**src/rtl/fetch_pkg.sv**
```systemverilog
// rtl/fetch_pkg.sv - shared types and constants for the dual-lane fetch sequencer
package fetch_pkg;

    typedef enum logic [1:0] {
        BOOT  = 2'd0,
        RUN   = 2'd1,
        STALL = 2'd2,
        FLUSH = 2'd3
    } fetch_state_t;

    localparam logic [31:0] DEFAULT_RESET_PC = 32'h0040_0000;
    localparam logic [31:0] LANE_OFFSET      = 32'd4;
    localparam logic [31:0] PAIR_STRIDE      = 32'd8;

endpackage

```
**src/rtl/event_counter.sv**
```systemverilog
// rtl/event_counter.sv - wrapping event counter with synchronous active-low clear
module event_counter #(
    parameter int WIDTH = 16
) (
    input  logic             clk,
    input  logic             rst_n,
    input  logic             inc,
    output logic [WIDTH-1:0] count
);

    // Count enabled events; rolls over from all-ones to zero silently.
    always_ff @(posedge clk) begin
        if (!rst_n) begin
            count <= '0;
        end else if (inc) begin
            count <= count + WIDTH'(1);
        end
    end

endmodule

```
**src/rtl/fetch_sequencer.sv**
```systemverilog
// rtl/fetch_sequencer.sv - lockstep boot/stall/redirect/flush control for the two-lane fetch stage
module fetch_sequencer
    import fetch_pkg::*;
#(
    parameter logic [31:0] RESET_PC     = DEFAULT_RESET_PC,
    parameter int          FLUSH_CYCLES = 2,
    parameter int          CNT_W        = 16
) (
    input  logic             clk,
    input  logic             rst_n,
    input  logic             stall_1,
    input  logic             stall_2,
    input  logic             branch_taken_1,
    input  logic             branch_taken_2,
    input  logic [31:0]      branch_target_1,
    input  logic [31:0]      branch_target_2,
    output logic             PC_reg_enable_1,
    output logic             PC_reg_enable_2,
    output logic             mux_PC_flag_1,
    output logic             mux_PC_flag_2,
    output logic [31:0]      jump_address_1,
    output logic [31:0]      jump_address_2,
    output logic             Readmem_1,
    output logic             Readmem_2,
    output logic             flush,
    output logic [CNT_W-1:0] redirect_count,
    output logic [CNT_W-1:0] stall_count,
    output logic             misalign_err
);

    localparam logic [2:0] FLUSH_LOAD = 3'(FLUSH_CYCLES);

    fetch_state_t state_q, state_d;
    logic [2:0]   fcnt_q, fcnt_d;
    logic         hold_q, hold_d;
    logic         mux_q, mux_d;
    logic         rd_q, rd_d;
    logic         flush_q, flush_d;
    logic [31:0]  ja1_q, ja1_d;
    logic [31:0]  ja2_q, ja2_d;
    logic         mis_q, mis_d;
    logic         redirect_inc;
    logic         stall_inc;
    logic         take_branch;
    logic [31:0]  raw_target;
    logic [31:0]  target;

    // Lane 1 is the older instruction, so it wins when both lanes resolve taken.
    assign take_branch = branch_taken_1 | branch_taken_2;
    assign raw_target  = branch_taken_1 ? branch_target_1 : branch_target_2;
    assign target      = {raw_target[31:2], 2'b00};

    // Next state and next registered outputs; both lanes share one set of control bits.
    always_comb begin
        state_d      = state_q;
        fcnt_d       = fcnt_q;
        hold_d       = 1'b0;
        mux_d        = 1'b0;
        rd_d         = 1'b1;
        flush_d      = 1'b0;
        ja1_d        = ja1_q;
        ja2_d        = ja2_q;
        mis_d        = mis_q;
        redirect_inc = 1'b0;
        stall_inc    = 1'b0;
        case (state_q)
            BOOT: begin
                state_d = FLUSH;
                fcnt_d  = FLUSH_LOAD;
                mux_d   = 1'b1;
                rd_d    = 1'b0;
                flush_d = 1'b1;
                ja1_d   = RESET_PC;
                ja2_d   = RESET_PC + LANE_OFFSET;
            end
            FLUSH: begin
                // Branch and stall requests here come from wrong-path instructions.
                if (fcnt_q != 3'd0) begin
                    fcnt_d  = fcnt_q - 3'd1;
                    flush_d = 1'b1;
                end else begin
                    state_d = RUN;
                end
            end
            RUN, STALL: begin
                if (take_branch) begin
                    state_d      = FLUSH;
                    fcnt_d       = FLUSH_LOAD;
                    mux_d        = 1'b1;
                    flush_d      = 1'b1;
                    ja1_d        = target;
                    ja2_d        = target + LANE_OFFSET;
                    redirect_inc = 1'b1;
                    if (raw_target[1:0] != 2'b00) begin
                        mis_d = 1'b1;
                    end
                end else if (stall_1 | stall_2) begin
                    state_d   = STALL;
                    hold_d    = 1'b1;
                    rd_d      = 1'b0;
                    stall_inc = 1'b1;
                end else begin
                    state_d = RUN;
                end
            end
            default: begin
                state_d = BOOT;
            end
        endcase
    end

    // Output and state registers; reset parks the fetch stage holding with reads off.
    always_ff @(posedge clk) begin
        if (!rst_n) begin
            state_q <= BOOT;
            fcnt_q  <= 3'd0;
            hold_q  <= 1'b1;
            mux_q   <= 1'b0;
            rd_q    <= 1'b0;
            flush_q <= 1'b0;
            ja1_q   <= 32'd0;
            ja2_q   <= 32'd0;
            mis_q   <= 1'b0;
        end else begin
            state_q <= state_d;
            fcnt_q  <= fcnt_d;
            hold_q  <= hold_d;
            mux_q   <= mux_d;
            rd_q    <= rd_d;
            flush_q <= flush_d;
            ja1_q   <= ja1_d;
            ja2_q   <= ja2_d;
            mis_q   <= mis_d;
        end
    end

    event_counter #(.WIDTH(CNT_W)) u_redirect_cnt (
        .clk   (clk),
        .rst_n (rst_n),
        .inc   (redirect_inc),
        .count (redirect_count)
    );

    event_counter #(.WIDTH(CNT_W)) u_stall_cnt (
        .clk   (clk),
        .rst_n (rst_n),
        .inc   (stall_inc),
        .count (stall_count)
    );

    assign PC_reg_enable_1 = hold_q;
    assign PC_reg_enable_2 = hold_q;
    assign mux_PC_flag_1   = mux_q;
    assign mux_PC_flag_2   = mux_q;
    assign Readmem_1       = rd_q;
    assign Readmem_2       = rd_q;
    assign flush           = flush_q;
    assign jump_address_1  = ja1_q;
    assign jump_address_2  = ja2_q;
    assign misalign_err    = mis_q;

endmodule

```
**config.mk**
```make
export PLATFORM = asap7
export DESIGN_NAME = fetch_sequencer
export DESIGN_NICKNAME = d
export VERILOG_FILES = /design/src/rtl/fetch_pkg.sv /design/src/rtl/event_counter.sv /design/src/rtl/fetch_sequencer.sv
export SDC_FILE = /design/constraint.sdc
export NUM_CORES = 1
export LEC_CHECK = 0
export CAP_MARGIN = 20
export CORE_MARGIN = 2
export CORE_UTILIZATION = 50
export CORNER = TC
export DETAILED_ROUTE_END_ITERATION = 8
export DONT_BUFFER_PORTS = 1
export PLACE_DENSITY = 0.68
export SLEW_MARGIN = 40
export SYNTH_ARGS = -nofsm -noshare
export SYNTH_HDL_FRONTEND = slang
export SYNTH_SLANG_ARGS = --single-unit
```
**constraint.sdc**
```tcl
# times in ps, capacitances in fF
create_clock -name clk -period 390 [get_ports clk]
set_input_delay 58.5 -clock clk [delete_from_list [all_inputs] [get_ports clk]]
set_output_delay 58.5 -clock clk [all_outputs]
set_load 2 [all_outputs]
```
==> flow_summary.ini, run 1 <==
[run_status]
status = finished clean

[floorplanning]
start_util_pct = 51.3
fp.dieH_um = 16.4
rows = 45
dieArea_um2 = 270
core_um2 = 150
io_pins = 174
die_w_um = 16.4

[timing]
relSlewSlack_pct = 53.1
min_period_over_period_pct = 91.4
final-hold-violation-count = 0
slew_viol_final = 0
skew_ps = 4.78
finalSetupTns_ps = 0
fmax_ghz = 2.80
setup_viol = 0
layout_min_cycle_time_ps = 357
worst_pin_slew_ps = 150
fin_ws_ps = 33.4
rsz0062_at_grt = no

[pwr]
power_switching_uw = 183
seqPwrFrac_pct = 50.9
internal-power_uw = 483
finalPower_uw = 666
swShare_pct = 27.4
clockPowerShare_pct = 30.4
combPwrFrac_pct = 18.7
leakage_uw = 0.0682
peakVddDrop_uv = 2360
p_per_area_nw_per_um2 = 8280

[logic_synthesis]
synth_comb_area_leader = simple AND/OR/NAND/NOR gates
synth_top_flop_cell = DFFHQNx1
ys_warn_count = 1
netlist_top_cells_area = DFFHQNx1 (39%), AND2x2 (10%), INVx1 (6.1%)
syn_area_um2 = 77.1
ys_top_cells_by_count = INVx1 (107), DFFHQNx1 (102), AND2x2 (92), AND3x1 (43), BUFx2 (35)
synth_compound_area_share_pct = 17.8
synth_top_area_cell = DFFHQNx1
synth.distinct_cells = 31
synth_cells = 630
synth_simple_gate_area_share_pct = 25.1
netlist.area_leader.share_pct = 38.6
ys_seq_area_share_pct = 38.6
ys_seq_elements = 102
synth_fa_ha_area_share_pct = 0.510
syn_avg_cell_area_um2 = 0.122
synth-xor-area-share_pct = 7.52
yosysMostFrequentCell = INVx1
synthArstFlopShare_pct = 0

[drt]
vias = 5435
route.m4.wl_um = 298
routed-wl-m3_um = 775
antenna_left = 0
drt-wirelength-per-cell_um = 2.62
drc_errors = 0
drtIter0Drc = 175
postRouteWirelength_um = 1880
drtPass1Iterations = 4
wl_m2_um = 665
vias_per_cell = 7.58
top_layer = M5

[clock_tree]
hold_buffers = 7
clockRootBuffer = BUFx4
htree_levels = 3
cts_tree = done
cts_setup_buffers = 0
clock_latency_ps = 67
clock_path_buffers = 2
numCtsBuffers = 9
clk_pin_slew_ps = 30
cts_resized = 0
clock_sinks = 102

[worst_hold_path]
min_path_type = in2reg

[flow_run]
drv_cap = 0

[final_layout]
syn2layout_area_growth_pct = 4.16
num-nets-final = 692
utilization_pct = 53.5
n_antenna_cell = 0
regArea_um2 = 29.7
nFillCells = 780
design_area_um2 = 80.3
drive_gt1_share_pct = 30.9
multiInputGateArea_um2 = 39.3

[place]
place_ws_ps = 29.1
gp_congestion = 0.585
dp_hpwl_um = 1400
io_buffers = 0
dpl_cell_area_um2 = 77.7

[critical_path]
worstPathMaxFanout = 5
critPathMaxStageDelay_ps = 68
cp-end-kind = flip-flop
cp_cell_sequence = OR4x1 -> OR3x1 -> OR3x1 -> OR3x1 -> OR4x1 -> OAI21x1 -> AND3x1
path_class = reg2reg
cp_slowest_cell = DFFHQNx1
critPathTopFamily = simple AND/OR/NAND/NOR gates
cp-start-kind = flip-flop
crit_top_cell = OR3x1
critPathBufInv = 0
required_ps = 444
cp_data_arrival_time_ps = 411
rrSetupSlack_ps = 33

[grt]
grt_usage_pct = 8.28
grt_pass1_vias = 4934
grt_max_degree = 53
grt_pass1_wl_um = 2770
grt_remaining_overflow = 0
through the flow:
step           std cells  hold WS [ps]
2_1_floorplan        633          59.0
3_3_place_gp         694          59.9
3_5_place_dp         694          60.2
4_1_cts              717         0.624
5_1_grt              717          5.24
6_report             717          16.0
worst paths after layout:
| path | cells past startpoint | to | startpoint |
|---|---|---|---|
| worst max-delay path | 7 | u_redirect_cnt.count[15]$_SDFFE_PN0P_ | u_redirect_cnt.count[2]$_SDFFE_PN0P_ |
| worst min-delay path | 1 | jump_address_2[12]$_SDFFE_PN0P_ | rst_n |
| worst max register to register | 7 | u_redirect_cnt.count[15]$_SDFFE_PN0P_ | u_redirect_cnt.count[2]$_SDFFE_PN0P_ |
| worst min register to register | 2 | fcnt_q[2]$_SDFFE_PN0P_ | fcnt_q[2]$_SDFFE_PN0P_ |
final cells by class:
class                           count  area share, %
Clock buffer                       13           2.29
Clock inverter                      3          0.309
Inverter                          107           5.83
Multi-Input combinational cell    378           48.9
Sequential cell                   102           37.0
Tap cell                           90           3.27
Tie cell                            4          0.218
Timing Repair Buffer               20           2.12
cells in the final DEF, fill, tap and decap left out, types with 8 or more instances in the layout:
cell and count:
XOR2x2 15, BUFx4 9, AND3x1 43, AO22x1 29, OR3x1 20, AO32x1 25
BUFx2 8, NAND2x1 25, AO21x1 29, INVx1 107, AND2x2 92, XNOR2x2 19
OR2x2 9, BUFx3 12, OAI21x1 8, OR4x1 9, OA21x2 16, DFFHQNx1 102
worst reg2reg max path, stage delays in order (launching register included):
cell and delay, ps:
DFFHQNx1 68, OR4x1 42, OR3x1 42, OR3x1 45, OR3x1 47, OR4x1 57
OAI21x1 18, AND3x1 26
cells by family (layout without fill, tap and decap cells):
group,count (synthesis),after routing
AO/OA/AOI/OAI,122,122
XOR/XNOR,36,36
adder cells (fa/ha/maj),3,3
buffers and inverters,149,143
flip-flops,102,102
other,1,4
AND/OR/NAND/NOR,217,217
power groups by stage:
stage	Combinational (uW)	Sequential (uW)	Clock, uW
floorplan	116	352	0
global placement	120	352	0
detailed placement	121	353	0
CTS	125	339	204
global route	131	340	213
finish	124	339	202
sequential cells by signal (all words and copies together) (netlist names):
name	flops
misalign_err	1
u_redirect_cnt.count	16
PC_reg_enable_1	1
u_stall_cnt.count	16
jump_address_2	30
fcnt_q	3
mux_PC_flag_1	1
state_q	2
jump_address_1	30
flush	1
Readmem_1	1
per-layer routing:
| metal | GRT usage (%) | vias up |
|---|---|---|
| M3 | 14.7 | 412 |
| M2 | 16.8 | 2876 |
| M1 | - | 2047 |
| M7 | 0 | - |
| M5 | 3.82 | 0 |
| M6 | 0 | 0 |
| M4 | 5.73 | 100 |
Power figures use the tool's default switching activity.
==> run 2, diff against run 1 <==
--- a/config.mk
+++ b/config.mk
@@ -7,11 +7,12 @@
 export LEC_CHECK = 0
 export CAP_MARGIN = 20
 export CORE_MARGIN = 2
-export CORE_UTILIZATION = 50
+export CORE_UTILIZATION = 55
 export CORNER = TC
 export DETAILED_ROUTE_END_ITERATION = 8
 export DONT_BUFFER_PORTS = 1
-export PLACE_DENSITY = 0.68
+export MAX_ROUTING_LAYER = M5
+export PLACE_DENSITY = 0.73
 export SLEW_MARGIN = 40
 export SYNTH_ARGS = -nofsm -noshare
 export SYNTH_HDL_FRONTEND = slang
==> run 2 against run 1 <==
Net effect: combinational power about the same; final area is 0.58% lower; critical path depth unchanged; wire length decreased by 3.7%; first-iteration DRC count down 28%; sequential cell count unchanged; global-route usage grew 2.9 points; via count shrank 1.1%.
==> flow_summary.ini, run 2 (synthesis results as in run 1) <==
[run_status]
status = finished clean

[drt]
antenna_left = 0
vias = 5375
drc_errors = 0
vias_per_cell = 7.54
postRouteWirelength_um = 1810
drtIter0Drc = 126
drt-wirelength-per-cell_um = 2.53
drtPass1Iterations = 4

[pwr]
peakVddDrop_uv = 2840
p_per_area_nw_per_um2 = 7930
leakage_uw = 0.0677

[worst_hold_path]
min_path_type = in2reg

[grt]
grt_pass1_wl_um = 2680
grt_pass1_vias = 4918
grt_remaining_overflow = 0
grt_usage_pct = 11.2
grt_max_degree = 62

[floorplanning]
start_util_pct = 56.4
fp.dieH_um = 15.8
die_w_um = 15.8
core_um2 = 137
dieArea_um2 = 251
rows = 43
io_pins = 174

[final_layout]
multiInputGateArea_um2 = 39.3
nFillCells = 705
syn2layout_area_growth_pct = 3.55
regArea_um2 = 29.7
mostFrequentLayoutCell = INVx1
final_cell_mix = INVx1 (107), DFFHQNx1 (102), AND2x2 (92)
num-nets-final = 692
drive_gt1_share_pct = 30.9
n_antenna_cell = 0

[critical_path]
required_ps = 444
path_class = reg2reg
cp-start-kind = flip-flop
worstPathMaxFanout = 5
cp-end-kind = flip-flop
cp_data_arrival_time_ps = 413

[timing]
relSlewSlack_pct = 55.8
worst_pin_slew_ps = 141
finalSetupTns_ps = 0
layout_min_cycle_time_ps = 360
skew_ps = 4.15
fmax_ghz = 2.78
slew_viol_final = 0
setup_viol = 0
rsz0062_at_grt = no
fin_ws_ps = 30.4
final-hold-violation-count = 0
min_period_over_period_pct = 92.2

[clock_tree]
hold_buffers = 3
clk_pin_slew_ps = 29
clockRootBuffer = BUFx4
htree_levels = 3
numCtsBuffers = 9
cts_setup_buffers = 0
cts_resized = 0
clock_path_buffers = 2
clock_sinks = 102
cts_tree = done
clock_latency_ps = 66

[place]
place_ws_ps = 12.5
io_buffers = 0
gp_congestion = 0.656
dp_hpwl_um = 1380

[flow_run]
drv_cap = 0
==> run 2: path summary, 6_finish.rpt <==
kind | from | end | slack [ps] | cells past startpoint
setup / recovery | u_redirect_cnt.count[2]$_SDFFE_PN0P_ | u_redirect_cnt.count[15]$_SDFFE_PN0P_ | 30 | 7
hold / removal | rst_n | jump_address_1[31]$_SDFFE_PN0P_ | 9 | 1
setup reg to reg | u_redirect_cnt.count[2]$_SDFFE_PN0P_ | u_redirect_cnt.count[15]$_SDFFE_PN0P_ | 30 | 7
hold reg to reg | fcnt_q[2]$_SDFFE_PN0P_ | fcnt_q[2]$_SDFFE_PN0P_ | 59 | 2
==> run 2: report_power, final <==
part	switching, uW	total, uW	leakage [uW]	internal (uW)
Combinational	67.1	123	0.0430	55.6
Sequential	6.66	339	0.0227	332
Clock	101	172	0.00201	71.0
Total	174	634	0.0677	459
==> run 2: layer usage <==
metal / up-vias / GRT usage, % / wire, um
M1: 2047 / - / -
M2: 2783 / 17.1 / 623
M3: 425 / 15.0 / 736
M4: 120 / 6.14 / 296
M5: 0 / 4.25 / 150
M6: 0 / - / 0
M7: - / - / 0
==> run 2: layout make-up <==
class | instances | share of cell area (%)
multi-input cells | 378 | 49.2
flip-flops and latches | 102 | 37.2
inverters | 107 | 5.86
well taps | 86 | 3.14
repair buffers | 20 | 2.19
clock buffers | 14 | 1.94
tie cells | 4 | 0.219
clock inverters | 2 | 0.183
==> run 2: stage by stage <==
| step | hold slack [ps] | cells | util (%) | area, um2 | total power (uW) |
|---|---|---|---|---|---|
| detailed placement | 60.2 | 693 | 57.0 | 77.9 | 473 |
| CTS | 1.03 | 712 | 58.4 | 79.8 | 637 |
| global route | 2.30 | 713 | 58.4 | 79.9 | 653 |
| global placement | 59.7 | 693 | 57.0 | 77.9 | 472 |
| floorplan | 59.0 | 633 | - | 77.3 | 468 |
| finish | 9.17 | 713 | 58.4 | 79.9 | 634 |
==> run 2: worst max-delay path, stage by stage (launching register included) <==
cell	delay [ps]
DFFHQNx1	69
OR4x1	42
OR3x1	43
OR3x1	46
OR3x1	46
OR4x1	56
OAI21x1	17
AND3x1	25
==> run 3, diff against run 2 <==
==> constraint.sdc (replaced) <==
# times in ps, capacitances in fF
create_clock -name clk -period 360 [get_ports clk]
set_input_delay 54 -clock clk [delete_from_list [all_inputs] [get_ports clk]]
set_output_delay 54 -clock clk [all_outputs]
set_load 2 [all_outputs]
==> run 3 against run 2 <==
Net effect: die area did not move; largest cell class unchanged; wire length grew 0.78%; power rose by 15%; clock power grew 29%; sequential cell count stayed put.
==> flow_summary.ini, run 3 (synthesis results as in run 1) <==
[run_status]
status = finished clean

[final_layout]
n_antenna_cell = 0
syn2layout_area_growth_pct = 5.88
final_cells = 728
final_cell_mix = INVx1 (107), DFFHQNx1 (102), AND2x2 (92)
drive_gt1_share_pct = 32.6
num-nets-final = 707
mostFrequentLayoutCell = INVx1

[drt]
wl_m2_um = 626
postRouteWirelength_um = 1820
vias_per_cell = 7.35
drt-wirelength-per-cell_um = 2.50
vias = 5349
routed-wl-m3_um = 735
antenna_left = 0
drtPass1Iterations = 4
drtIter0Drc = 143
drc_errors = 0
route.m4.wl_um = 303

[timing]
final-hold-violation-count = 0
layout_min_cycle_time_ps = 333
setup_viol = 0
fmax_ghz = 3.00
slew_viol_final = 0
whs_ps = 11.7
rsz0062_at_grt = no
skew_ps = 4.12
worst_pin_slew_ps = 183
relSlewSlack_pct = 42.8
min_period_over_period_pct = 92.5

[clock_tree]
clock_path_buffers = 2
clk_pin_slew_ps = 30
cts_setup_buffers = 0
htree_levels = 3
clockRootBuffer = BUFx4
numCtsBuffers = 9
clock_latency_ps = 67
cts_tree = done
clock_sinks = 102

[critical_path]
worstPathMaxFanout = 4
cp_slowest_cell = DFFHQNx1
required_ps = 418
crit_top_cell = OR4x1
cp-end-kind = flip-flop
rr_endpoint = u_stall_cnt.count[15]$_SDFFE_PN0P_
cp-start-kind = flip-flop
cp-endpoint = u_stall_cnt.count[15]$_SDFFE_PN0P_
r2r-start = u_stall_cnt.count[3]$_SDFFE_PN0P_
rr_worst_depth = 7
cp_data_arrival_time_ps = 391
path_class = reg2reg
rrSetupSlack_ps = 27
crit_start = u_stall_cnt.count[3]$_SDFFE_PN0P_
cp_cell_sequence = OR4x1 -> OR5x1 -> OR4x1 -> OR3x1 -> OR2x2 -> OAI21x1 -> AND3x2
critPathMaxStageDelay_ps = 58

[grt]
grt_max_degree = 74
grt_pass1_vias = 4982
grt_pass1_wl_um = 2690
grt_usage_pct = 11.1
grt_remaining_overflow = 0

[worst_hold_path]
min_path_type = in2reg

[floorplanning]
io_pins = 174
dieArea_um2 = 251
start_util_pct = 56.4
core_um2 = 137
fp.dieH_um = 15.8
rows = 43
die_w_um = 15.8

[pwr]
leakage_uw = 0.0711
peakVddDrop_uv = 3270
p_per_area_nw_per_um2 = 8900

[place]
dp_hpwl_um = 1400
gp_congestion = 0.656
io_buffers = 0
dp.cells = 708

[flow_run]
drv_cap = 0
-- run 3: area by class of cell --
type                       instances  area (um2)
fill                             738        55.0
tap                               86        2.51
multi-input combinational        378        39.3
clock inverter                     4       0.394
sequential                       102        29.7
tie                                4       0.175
inverter                         107        4.68
clock buffer                      12        1.76
timing repair buffer              35        3.08
-- run 3: power by group --
group,leakage [uW],switching [uW],internal [uW]
Sequential,0.0227,7.09,360
Clock,0.00289,119,103
Combinational,0.0456,75.7,62.4
Total,0.0711,202,525
-- run 3: metrics by stage --
step | utilization (%) | total power (uW) | area [um2] | setup WS, ps | setup TNS (ps)
final | 59.8 | 727 | 81.7 | 27.1 | 0
after global placement | 57.9 | 514 | 79.2 | 2.70 | 0
after global routing | 59.8 | 748 | 81.7 | 18.4 | 0
after floorplan | - | 507 | 77.3 | 1.69 | 0
after detailed placement | 57.9 | 515 | 79.2 | -1.94 | -1.94
after CTS | 59.7 | 730 | 81.6 | 27.1 | 0
-- run 3: worst min path at each step --
stage                           startpoint                         endpoint  cells past startpoint  slack, ps
floorplan           fcnt_q[2]$_SDFFE_PN0P_           fcnt_q[2]$_SDFFE_PN0P_                      2         59
global placement    fcnt_q[2]$_SDFFE_PN0P_           fcnt_q[2]$_SDFFE_PN0P_                      2         60
detailed placement  fcnt_q[2]$_SDFFE_PN0P_           fcnt_q[2]$_SDFFE_PN0P_                      2         61
CTS                                  rst_n   jump_address_2[2]$_SDFFE_PN0P_                      1        0.3
global route           branch_target_1[16]  jump_address_2[16]$_SDFFE_PN0P_                      2          8
finish                 branch_target_1[16]  jump_address_2[16]$_SDFFE_PN0P_                      2         12
-- run 3: critical path, delay by kind of cell, from the launching register on --
family,cells,cell delay [ps]
AOI/OAI and AO/OA,1,14
DFF,1,58
and+or+nand+nor,6,250
-- run 3: what timing repair did --
item | CTS | global route
hold buffers | 3 | 1
resized for setup | 0 | 0
endpoints found under the hold margin | 73 | 2
-- run 3: routing by layer --
metal	vias up	GRT usage, %	share of wire [%]
M5	0	4.35	8.5
M4	107	6.19	17
M2	2747	17.0	34
M6	0	-	0
M3	418	14.9	40
M1	2077	-	-
M7	-	-	0
